`config.mk`:
```
export PLATFORM = asap7
export DESIGN_NAME = sensors_collector
export DESIGN_NICKNAME = d
export VERILOG_FILES = /design/src/rtl/sensors_collector.sv
export SDC_FILE = /design/constraint.sdc
export NUM_CORES = 1
export LEC_CHECK = 0
export ABC_CLOCK_PERIOD_IN_PS = 959
export BUFFER_PORTS_ARGS = -buffer_cell BUFx4_ASAP7_75t_R
export CORE_MARGIN = 2.5
export CORE_UTILIZATION = 60
export CORNER = TC
export CTS_CLUSTER_DIAMETER = 15
export DETAILED_ROUTE_END_ITERATION = 7
export GPL_TIMING_DRIVEN = 0
export PLACE_DENSITY_LB_ADDON = 0.25
export SETUP_SLACK_MARGIN = 30.0
export SYNTH_ARGS = -nofsm -noshare
export SYNTH_HDL_FRONTEND = slang
export SYNTH_SLANG_ARGS = --single-unit
```
`constraint.sdc`:
```
# times in ps, capacitances in fF
create_clock -name clk_i -period 959 [get_ports clk_i]
set_input_delay 191.8 -clock clk_i [delete_from_list [all_inputs] [get_ports clk_i]]
set_output_delay 191.8 -clock clk_i [all_outputs]
set_load 5 [all_outputs]
```
`src/rtl/sensors_collector.sv`:
```
// Sequential poller for NR_OF_SENSORS temperature sensors sharing one req/valid link.
// Results accumulate in shadow registers and are committed atomically on entry to DONE.
module sensors_collector #(
  parameter int NR_OF_SENSORS  = 5,
  parameter int TIMEOUT_CYCLES = 15
) (
  input  logic                       clk_i,
  input  logic                       rst_n_i,
  input  logic                       start_i,
  output logic [7:0]                 sensor_sel_o,
  output logic                       sensor_req_o,
  input  logic                       sensor_valid_i,
  input  logic [7:0]                 sensor_data_i,
  output logic [NR_OF_SENSORS*8-1:0] sensors_data_o,
  output logic [NR_OF_SENSORS-1:0]   sensors_en_o,
  output logic                       busy_o,
  output logic                       done_o
);

  localparam logic [7:0]  LAST_SEL = 8'(NR_OF_SENSORS - 1);
  localparam logic [15:0] CNT_LAST = 16'(TIMEOUT_CYCLES - 1);

  typedef enum logic [1:0] {
    ST_IDLE = 2'd0,
    ST_WAIT = 2'd1,
    ST_NEXT = 2'd2,
    ST_DONE = 2'd3
  } state_e;

  state_e                     state_q, state_d;
  logic [7:0]                 sel_q, sel_d;
  logic [15:0]                cnt_q, cnt_d;
  logic [NR_OF_SENSORS*8-1:0] sh_data_q, sh_data_d;
  logic [NR_OF_SENSORS-1:0]   sh_en_q, sh_en_d;
  logic [NR_OF_SENSORS*8-1:0] out_data_q, out_data_d;
  logic [NR_OF_SENSORS-1:0]   out_en_q, out_en_d;
  logic                       req_q, req_d;
  logic                       busy_q, busy_d;
  logic                       done_q, done_d;
  logic                       wr_s;
  logic                       wr_en_s;
  logic [7:0]                 wr_data_s;

  // Next-state, shadow-capture and snapshot-commit logic.
  always_comb begin
    state_d    = state_q;
    sel_d      = sel_q;
    cnt_d      = cnt_q;
    sh_data_d  = sh_data_q;
    sh_en_d    = sh_en_q;
    out_data_d = out_data_q;
    out_en_d   = out_en_q;
    wr_s       = 1'b0;
    wr_en_s    = 1'b0;
    wr_data_s  = 8'd0;

    case (state_q)
      ST_IDLE: begin
        sel_d = 8'd0;
        if (start_i) begin
          state_d = ST_WAIT;
          cnt_d   = 16'd0;
          sh_en_d = '0;
        end else begin
          state_d = ST_IDLE;
        end
      end
      ST_WAIT: begin
        // A response on the final timeout cycle still counts as an answer.
        if (sensor_valid_i) begin
          wr_s      = 1'b1;
          wr_en_s   = 1'b1;
          wr_data_s = sensor_data_i;
          state_d   = ST_NEXT;
        end else if (cnt_q == CNT_LAST) begin
          wr_s      = 1'b1;
          wr_en_s   = 1'b0;
          wr_data_s = 8'd0;
          state_d   = ST_NEXT;
        end else begin
          cnt_d = cnt_q + 16'd1;
        end
      end
      ST_NEXT: begin
        cnt_d = 16'd0;
        if (sel_q == LAST_SEL) begin
          state_d    = ST_DONE;
          out_data_d = sh_data_q;
          out_en_d   = sh_en_q;
        end else begin
          sel_d   = sel_q + 8'd1;
          state_d = ST_WAIT;
        end
      end
      ST_DONE: begin
        state_d = ST_IDLE;
        sel_d   = 8'd0;
      end
      default: begin
        state_d = ST_IDLE;
        sel_d   = 8'd0;
        cnt_d   = 16'd0;
      end
    endcase

    for (int k = 0; k < NR_OF_SENSORS; k++) begin
      sh_en_d[k]        = (wr_s && (sel_q == 8'(k))) ? wr_en_s   : sh_en_d[k];
      sh_data_d[k*8 +: 8] = (wr_s && (sel_q == 8'(k))) ? wr_data_s : sh_data_d[k*8 +: 8];
    end

    req_d  = (state_d == ST_WAIT);
    busy_d = (state_d != ST_IDLE);
    done_d = (state_d == ST_DONE);
  end

  // State, shadow and output registers; reset aborts any scan in progress.
  always_ff @(posedge clk_i or negedge rst_n_i) begin
    if (!rst_n_i) begin
      state_q    <= ST_IDLE;
      sel_q      <= 8'd0;
      cnt_q      <= 16'd0;
      sh_data_q  <= '0;
      sh_en_q    <= '0;
      out_data_q <= '0;
      out_en_q   <= '0;
      req_q      <= 1'b0;
      busy_q     <= 1'b0;
      done_q     <= 1'b0;
    end else begin
      state_q    <= state_d;
      sel_q      <= sel_d;
      cnt_q      <= cnt_d;
      sh_data_q  <= sh_data_d;
      sh_en_q    <= sh_en_d;
      out_data_q <= out_data_d;
      out_en_q   <= out_en_d;
      req_q      <= req_d;
      busy_q     <= busy_d;
      done_q     <= done_d;
    end
  end

  assign sensor_sel_o   = sel_q;
  assign sensor_req_o   = req_q;
  assign sensors_data_o = out_data_q;
  assign sensors_en_o   = out_en_q;
  assign busy_o         = busy_q;
  assign done_o         = done_q;

endmodule

```
==> qor.csv, run 1 <==
stage,metric,value,unit
outcome,status,finished clean,
place,place_area,93.8,sq um
yosys,synth-warning-count,1,
hold_path,min_path_cells,1,
hold_path,min_path_type,flop to flop,
critical_path,setup.worst_path.end_class,primary output,
yosys,synth_adder_area_share,0,%
critical_path,r2r_cells,6,
final_layout,area_delta_synth_final,24.6,%
final_layout,multi_input_area,27.6,sq um
power,leakage,78.7,nW
critical_path,cp_max_fo,10,
yosys,synth_top_cell_by_area,DFFASRHQNx1,
yosys,synth-main-ff-cell,DFFASRHQNx1,
yosys,async_flop_share,100,%
grt,grt_pass1_vias,5025,
grt,track_usage,7.38,%
critical_path,critPathRequiredTime,767,ps
yosys,synth_comb_area_leader,compound AO/OA/AOI/OAI gates,
clock_network,root_buffer,BUFx4,
clock_network,cts_sinks,119,
floorplan,die_y,16.5,microns
clock_network,cts-resized-gates,0,
critical_path,cp-start-kind,flop,
clock_network,cts_tree,done,
sta,period_needed,438,ps
power,ir_worst_vdd,2130,uV
routing,wl,1.59,mm
floorplan,start_util,62.8,%
routing,route.vias.total,5483,
yosys,synthSimpleGateAreaFrac,11.0,%
sta,relSlewSlack,12.0,%
clock_network,cts_hold_repair.buffers,0,
final_layout,finalInstanceArea,99.1,sq um
floorplan,core,127,sq um
flow_run,drv_cap,0,
yosys,syn_inst,508,
yosys,ys_seq_area_share,56.7,%
floorplan,chipWidth,16.5,microns
floorplan,die_area,273,sq um
yosys,synth_area_per_cell,0.157,sq um
grt,grt_pass1_wl,2.56,mm
clock_network,cts_post_setup_buffers_inserted,0,
final_layout,final_core_util,78.2,%
yosys,ys_top_cells_by_count,"DFFASRHQNx1, INVx1, OA21x2",
yosys,synth_most_common_cell,DFFASRHQNx1,
routing,vias_per_cell,6.81,
sta,clock_skew,4.62,ps
grt,overflow,0,
sta,fmax,2280,MHz
routing,drcViolationCount,0,
power,power_density,4230,nW/um^2
sta,tns,0,ps
sta,hold_viol,0,
routing,m2_length,513,microns
routing,post_drt_wl_per_cell,1.97,microns
grt,grt_max_degree,120,
routing,m4_length,203,microns
routing,antenna_left,0,
critical_path,path_class,flop to primary output,
routing,m3_length,804,microns
critical_path,worstPathArrival,246,ps
yosys,synth_compound_area_share,22.3,%
final_layout,nNetsFinal,723,
final_layout,regArea,45.1,sq um
clock_network,clock_path_buffers,2,
place,port_buffers,66,
yosys,mappedNetlistArea,79.5,sq um
clock_network,cts_buffers,17,
sta,whs,58.9,ps
sta,slew_viol_final,0,
clock_network,cts.clk_slew.worst_paths,14,ps
floorplan,rows,41,
yosys,ys_ff_latch,119,
sta,setup-violations-final,0,
final_layout,drive_gt1_share,28.5,%
sta,tightest_slew,282,ps
sta,grt_setup_unrepaired,no,
yosys,synth_xor_area_share,1.41,%
routing,top_layer_used,M5,
yosys,synth_area_leaders,"DFFASRHQNx1, OA21x2, INVx1",
place,dpl.hpwl,1.19,mm
sta,post-route-period-util,45.6,%
clock_network,clkLatencyLatePin,82,ps
place,gp_congestion,0.555,
floorplan,boundaryPins,68,
final_layout,diodes,0,
clock_network,ctsHtreeMaxLevel,4,
yosys,ys_types,33,
final_layout,fillCellCount,602,
routing,dr.first_iter.drc_count,179,
yosys,synth_top_area_share,56.7,%
routing,dr.pass1.iters,6,
## cell families after synthesis
| logic type | Yosys count |
|---|---|
| AND/OR/NAND/NOR | 91 |
| XOR/XNOR | 7 |
| other | 1 |
| buffers and inverters | 132 |
| flip-flops | 119 |
| AO/OA/AOI/OAI | 158 |
## metal layers
metal / GRT usage, % / vias to the layer above
M3: 14.9 / 425
M4: 3.01 / 56
M1: - / 1996
M7: 0 / -
M2: 15.7 / 3006
M6: 0 / 0
M5: 2.62 / 0
## cell type report
class                      count  area share, %
buffer                        29           2.25
clock buffer                  26           4.97
clock inverter                 5          0.382
inverter                     103           4.56
multi-input combinational    256           27.9
sequential                   119           45.5
tap                           82           2.41
tie                          119           5.25
timing repair buffer          66           6.80
## flip-flops by register name (all words and copies together) (netlist names)
signal and flops:
busy_o 1, sensor_sel_o 8, sensor_req_o 1, sh_data_q 40, done_o 1, state_q 2
cnt_q 16, sh_en_q 5, sensors_data_o 40, sensors_en_o 5
## placed cells by master (no fill, tap or decap), types with 6 or more instances in the layout
master | netlist | routed
AND3x1 | 10 | 10
AO21x1 | 34 | 34
AO22x1 | 22 | 22
AO32x1 | 14 | 14
BUFx10 | 0 | 19
BUFx2 | 21 | 22
BUFx3 | 8 | 8
BUFx4 | 0 | 67
DFFASRHQNx1 | 119 | 119
INVx1 | 102 | 102
NAND2x1 | 28 | 28
OA21x2 | 52 | 52
OAI21x1 | 11 | 11
OAI22x1 | 16 | 16
OR2x2 | 8 | 8
OR3x1 | 10 | 10
OR4x1 | 6 | 6
TIEHIx1 | 1 | 119
## final timing paths
kind	slack, ps	startpoint	end
max	521	sensor_sel_o[0]$_DFFE_PN0P_	sensor_sel_o[0]
min	59	sh_data_q[2]$_DFFE_PN0P_	sh_data_q[2]$_DFFE_PN0P_
max reg2reg	609	cnt_q[0]$_DFFE_PN0P_	cnt_q[14]$_DFFE_PN0P_
min reg2reg	59	sh_data_q[2]$_DFFE_PN0P_	sh_data_q[2]$_DFFE_PN0P_
max in group asynchronous	723	rst_n_i	cnt_q[4]$_DFFE_PN0P_
min in group asynchronous	163	rst_n_i	sensors_data_o[30]$_DFFE_PN0P_
## worst max-delay path: stages (launching register included)
cell	delay [ps]
DFFASRHQNx1	60
BUFx2	35
INVx1	28
BUFx4	39
## through the flow
stage / instances / setup WS, ps / total power (W)
2_1_floorplan: 626 / 564 / 0.000234
6_report: 805 / 521 / 0.000419
3_5_place_dp: 774 / 552 / 0.000256
4_1_cts: 805 / 519 / 0.000420
5_1_grt: 805 / 506 / 0.000433
3_3_place_gp: 774 / 553 / 0.000254
## report_power, final
part / internal (W) / switching [W]
Sequential: 0.000130 / 0.0000161
Combinational: 0.0000429 / 0.0000661
Clock: 0.000106 / 0.0000578
No activity file was read; power rests on OpenSTA's default activity.
==> run 2, diff against run 1 <==
ABC_CLOCK_PERIOD_IN_PS = 440   (was 959)
CORE_UTILIZATION = 59   (was 60)
clock period = 440 ps   (was 959 ps; I/O delays follow)
==> qor.csv, run 2 (synthesis gave the netlist of run 1 again) <==
stage,metric,value,unit
critical_path,cp_cell_sequence,"OR4x1, OR5x1, BUFx3, OR4x1, XOR2x2, AND2x4",
sta,slew_viol_final,0,
sta,tightest_slew,69.9,ps
routing,vias_per_cell,6.91,
critical_path,reg2reg_to,cnt_q[14]$_DFFE_PN0P_,
floorplan,core,131,sq um
grt,track_usage,7.30,%
critical_path,critPathRequiredTime,506,ps
critical_path,crit_start,cnt_q[0]$_DFFE_PN0P_,
critical_path,cp-start-kind,flop,
floorplan,start_util,60.7,%
clock_network,cts_hold_repair.buffers,0,
critical_path,r2r_cells,6,
hold_path,min_path_type,primary input to asynchronous set/reset pin,
power,ir_worst_vdd,4220,uV
routing,dr.pass1.iters,3,
critical_path,critPathMostFrequentCell,OR4x1,
sta,tns,0,ps
place,gp_congestion,0.562,
final_layout,regArea,45.1,sq um
routing,post_drt_wl_per_cell,2.05,microns
final_layout,drive_gt1_share,28.8,%
grt,grt_pass1_wl,2.64,mm
clock_network,cts.clk_slew.worst_paths,14,ps
critical_path,path_class,flop to flop,
final_layout,multi_input_area,27.6,sq um
critical_path,r2r_setup_slack,92,ps
sta,clock_skew,5.03,ps
sta,setup-violations-final,0,
sta,post-route-period-util,79.1,%
sta,period_needed,348,ps
final_layout,diodes,0,
critical_path,cp_max_fo,8,
grt,overflow,0,
routing,antenna_left,0,
clock_network,clkLatencyLatePin,82,ps
critical_path,cpMaxStageDelayCell,DFFASRHQNx1,
power,power_density,9440,nW/um^2
floorplan,boundaryPins,68,
routing,dr.first_iter.drc_count,179,
floorplan,die_y,16.6,microns
final_layout,layout_common_cells,"DFFASRHQNx1, TIEHIx1, INVx1",
sta,relSlewSlack,78.2,%
clock_network,clock_path_buffers,2,
sta,fmax,2870,MHz
routing,wl,1.66,mm
critical_path,max_stage_delay,78,ps
power,leakage,81.0,nW
outcome,status,finished clean,
final_layout,fillCellCount,609,
final_layout,nNetsFinal,725,
sta,hold_viol,0,
power,total_power,0.000949,W
critical_path,worstPathArrival,414,ps
floorplan,rows,42,
final_layout,area_delta_synth_final,26.5,%
final_layout,final_core_util,76.7,%
critical_path,timing.rr.start,cnt_q[0]$_DFFE_PN0P_,
place,port_buffers,66,
sta,grt_setup_unrepaired,no,
clock_network,cts-resized-gates,0,
clock_network,ctsHtreeMaxLevel,4,
critical_path,setup.worst_path.end_class,flop,
place,dpl.hpwl,1.21,mm
critical_path,endpoint,cnt_q[14]$_DFFE_PN0P_,
clock_network,cts_post_setup_buffers_inserted,0,
clock_network,cts_tree,done,
routing,drcViolationCount,0,
floorplan,die_area,276,sq um
floorplan,chipWidth,16.6,microns
clock_network,cts_buffers,17,
flow_run,drv_cap,0,
clock_network,cts_sinks,119,
routing,route.vias.total,5595,
clock_network,root_buffer,BUFx4,
grt,grt_max_degree,120,
grt,grt_pass1_vias,5092,
## run 2: changes by cell type in the layout (fill, tap and decap cells not counted), sizes merged
cell,previous run,this run
BUF,121,127
INV,108,105
## run 2: worst min path at each step
stage	startpoint	end	slack, ps
3_5_place_dp	sh_data_q[8]$_DFFE_PN0P_	sh_data_q[8]$_DFFE_PN0P_	60
2_1_floorplan	sh_data_q[0]$_DFFE_PN0P_	sh_data_q[0]$_DFFE_PN0P_	58
6_report	rst_n_i	sensors_data_o[37]$_DFFE_PN0P_	10
5_1_grt	rst_n_i	sensors_data_o[29]$_DFFE_PN0P_	6
4_1_cts	sensor_data_i[1]	sh_data_q[17]$_DFFE_PN0P_	35
3_3_place_gp	sh_data_q[14]$_DFFE_PN0P_	sh_data_q[14]$_DFFE_PN0P_	59
## run 2: area by class of cell
type                    instances  share of cell area [%]
plain buffers                  29                    2.22
clock buffers                  30                    5.61
clock inverters                 2                   0.174
inverters                     103                    4.49
multi-input cells             256                    27.5
flip-flops and latches        119                    44.9
well taps                      84                    2.44
tie cells                     119                    5.18
repair buffers                 68                    7.57
## run 2: layer usage
layer  GRT usage (%)  vias up  wire [microns]
M4              2.63       63             197
M1                 -     2001               -
M6                 0        0               0
M2              15.6     3089             541
M7                 0        -               0
M3              15.0      442             869
M5              2.23        0              50
## run 2: critical path: cells and delay by family, from the launching register on
kind	cells	cell delay (ps)
buffers and inverters	1	27
xor gates and xnor gates	1	41
DFF	1	78
and+or+nand+nor	4	183
## run 2: where the power goes
part	total [W]	leakage [nW]	internal, W	switching (W)
registers	0.000319	17.5	0.000284	0.0000353
clock network	0.000388	8.48	0.000261	0.000127
logic	0.000243	55.0	0.0000959	0.000147
## run 2: per-stage QoR
step	instances	cell area, sq um	worst slack (ps)	hold WS (ps)
after floorplan	626	84.7	116	57.5
after global placement	776	93.9	103	59.3
after detailed placement	776	93.9	98.3	59.7
after CTS	808	99.7	96.7	35.5
after global routing	810	101	89.1	6.31
final	810	101	92.1	10.3
==> run 3, diff against run 2 <==
ABC_CLOCK_PERIOD_IN_PS = 333   (was 440)
clock period = 333 ps   (was 440 ps; I/O delays follow)
==> qor.csv, run 3 (synthesis gave the netlist of run 1 again) <==
stage,metric,value,unit
power,leakage,83.5,nW
routing,dr.first_iter.drc_count,109,
critical_path,critPathMostFrequentCell,OR4x1,
critical_path,max_stage_delay,63,ps
final_layout,area_delta_synth_final,27.7,%
sta,period_needed,306,ps
critical_path,worstPathArrival,370,ps
sta,hold_viol,0,
final_layout,drive_gt1_share,31.4,%
routing,antenna_left,0,
routing,route.vias.total,5515,
clock_network,root_buffer,BUFx4,
sta,slew_viol_final,0,
sta,grt_setup_unrepaired,yes,
power,ir_worst_vdd,5270,uV
routing,dr.pass1.iters,3,
critical_path,cp-start-kind,flop,
power,combPwrFrac,29.0,%
power,pwr-share-seq,34.5,%
grt,grt_pass1_wl,2.59,mm
power,total_power,0.00121,W
critical_path,setup.worst_path.end_class,flop,
sta,whs,12.2,ps
clock_network,clock_path_buffers,2,
critical_path,cpMaxStageDelayCell,DFFASRHQNx1,
power,p_int,0.000781,W
critical_path,r2r_setup_slack,27,ps
floorplan,core,131,sq um
clock_network,clkLatencyLatePin,84,ps
critical_path,cp_max_fo,4,
critical_path,critPathRequiredTime,397,ps
clock_network,cts_sinks,119,
routing,wl,1.66,mm
final_layout,nNetsFinal,745,
sta,fmax,3270,MHz
place,preCtsSetupSlack,-7.64,ps
place,gp_congestion,0.565,
place,dpl.hpwl,1.20,mm
sta,post-route-period-util,91.9,%
sta,tightest_slew,108,ps
floorplan,die_area,276,sq um
grt,grt_pass1_vias,5157,
clock_network,cts_tree,done,
sta,clock_skew,5.62,ps
grt,overflow,0,
sta,setup-violations-final,0,
final_layout,layout_common_cells,"DFFASRHQNx1, TIEHIx1, INVx1",
floorplan,rows,42,
critical_path,cp_cell_sequence,"OR4x1, OR5x1, BUFx3, OR4x1, XOR2x2, AND2x4",
grt,track_usage,7.25,%
sta,setup_ws,26.9,ps
place,port_buffers,66,
grt,grt_max_degree,120,
final_layout,diodes,0,
place,place_area,93.9,sq um
floorplan,die_y,16.6,microns
floorplan,start_util,60.7,%
floorplan,boundaryPins,68,
final_layout,finalInstanceArea,102,sq um
routing,vias_per_cell,6.64,
routing,drcViolationCount,0,
clock_network,ctsHtreeMaxLevel,4,
critical_path,path_class,flop to flop,
routing,post_drt_wl_per_cell,2.00,microns
hold_path,min_path_type,primary input to asynchronous set/reset pin,
outcome,status,finished clean,
sta,relSlewSlack,66.4,%
power,power.share.clock,36.4,%
flow_run,drv_cap,0,
clock_network,cts.clk_slew.worst_paths,14,ps
floorplan,chipWidth,16.6,microns
power,p_sw_share,35.2,%
power,power_density,11900,nW/um^2
clock_network,cts_buffers,17,
power,p_switching,0.000425,W
==> run 3: layout make-up <==
| type | count | area [sq um] |
|---|---|---|
| clock inverters | 11 | 0.860 |
| well taps | 84 | 2.45 |
| fillers | 605 | 29.5 |
| clock buffers | 21 | 4.02 |
| plain buffers | 29 | 2.39 |
| repair buffers | 88 | 9.23 |
| tie cells | 119 | 5.21 |
| inverters | 103 | 4.55 |
| flip-flops and latches | 119 | 45.1 |
| multi-input cells | 256 | 27.7 |
==> run 3: critical path: cells and delay by family, from the launching register on <==
kind          cells  cell delay (ps)
flops             1               62
xor+xnor          1               40
buf+inv           1               23
simple gates      4              159
==> run 3: worst paths after layout <==
check	from	to	cells after the start
worst min register to register	sh_data_q[0]$_DFFE_PN0P_	sh_data_q[0]$_DFFE_PN0P_	1
worst max-delay path	cnt_q[0]$_DFFE_PN0P_	cnt_q[14]$_DFFE_PN0P_	6
max in group asynchronous	rst_n_i	cnt_q[2]$_DFFE_PN0P_	4
worst min-delay path	rst_n_i	sensors_data_o[29]$_DFFE_PN0P_	2
min in group clk_i	sensor_data_i[7]	sh_data_q[31]$_DFFE_PN0P_	2
worst max register to register	cnt_q[0]$_DFFE_PN0P_	cnt_q[14]$_DFFE_PN0P_	6
==> run 3: through the flow <==
stage               utilization (%)  cells  TNS (ps)
finish                         77.5    830         0
CTS                            76.2    819         0
global route                   77.5    830         0
global placement               71.6    776     -3.17
floorplan                         -    626         0
detailed placement             71.6    776     -10.7
==> run 3: metal layers <==
layer  share of wire (%)  global-route usage [%]  wire length (microns)  up-vias
M4                    11                    2.99                    187       60
M5                   3.4                    2.29                     56        0
M3                    53                    15.1                    875      369
M6                     0                       0                      0        0
M2                    33                    14.9                    541     3045
M7                     0                       0                      0        -
M1                     -                       -                      -     2041
==> run 3: power by group through the flow <==
stage	logic (W)	registers (W)	clock network, W
5_1_grt	0.000364	0.000420	0.000456
2_1_floorplan	0.000252	0.000421	0
3_5_place_dp	0.000312	0.000427	0
3_3_place_gp	0.000307	0.000426	0
4_1_cts	0.000328	0.000416	0.000441
6_report	0.000350	0.000417	0.000440
==> run 3: repair_timing <==
item	CTS	global route
pin swaps	4	4
setup buffers	11	8
hold buffers	0	1
gates resized for setup	5	6
endpoints found under the hold margin	0	7
setup endpoints to repair	31	55
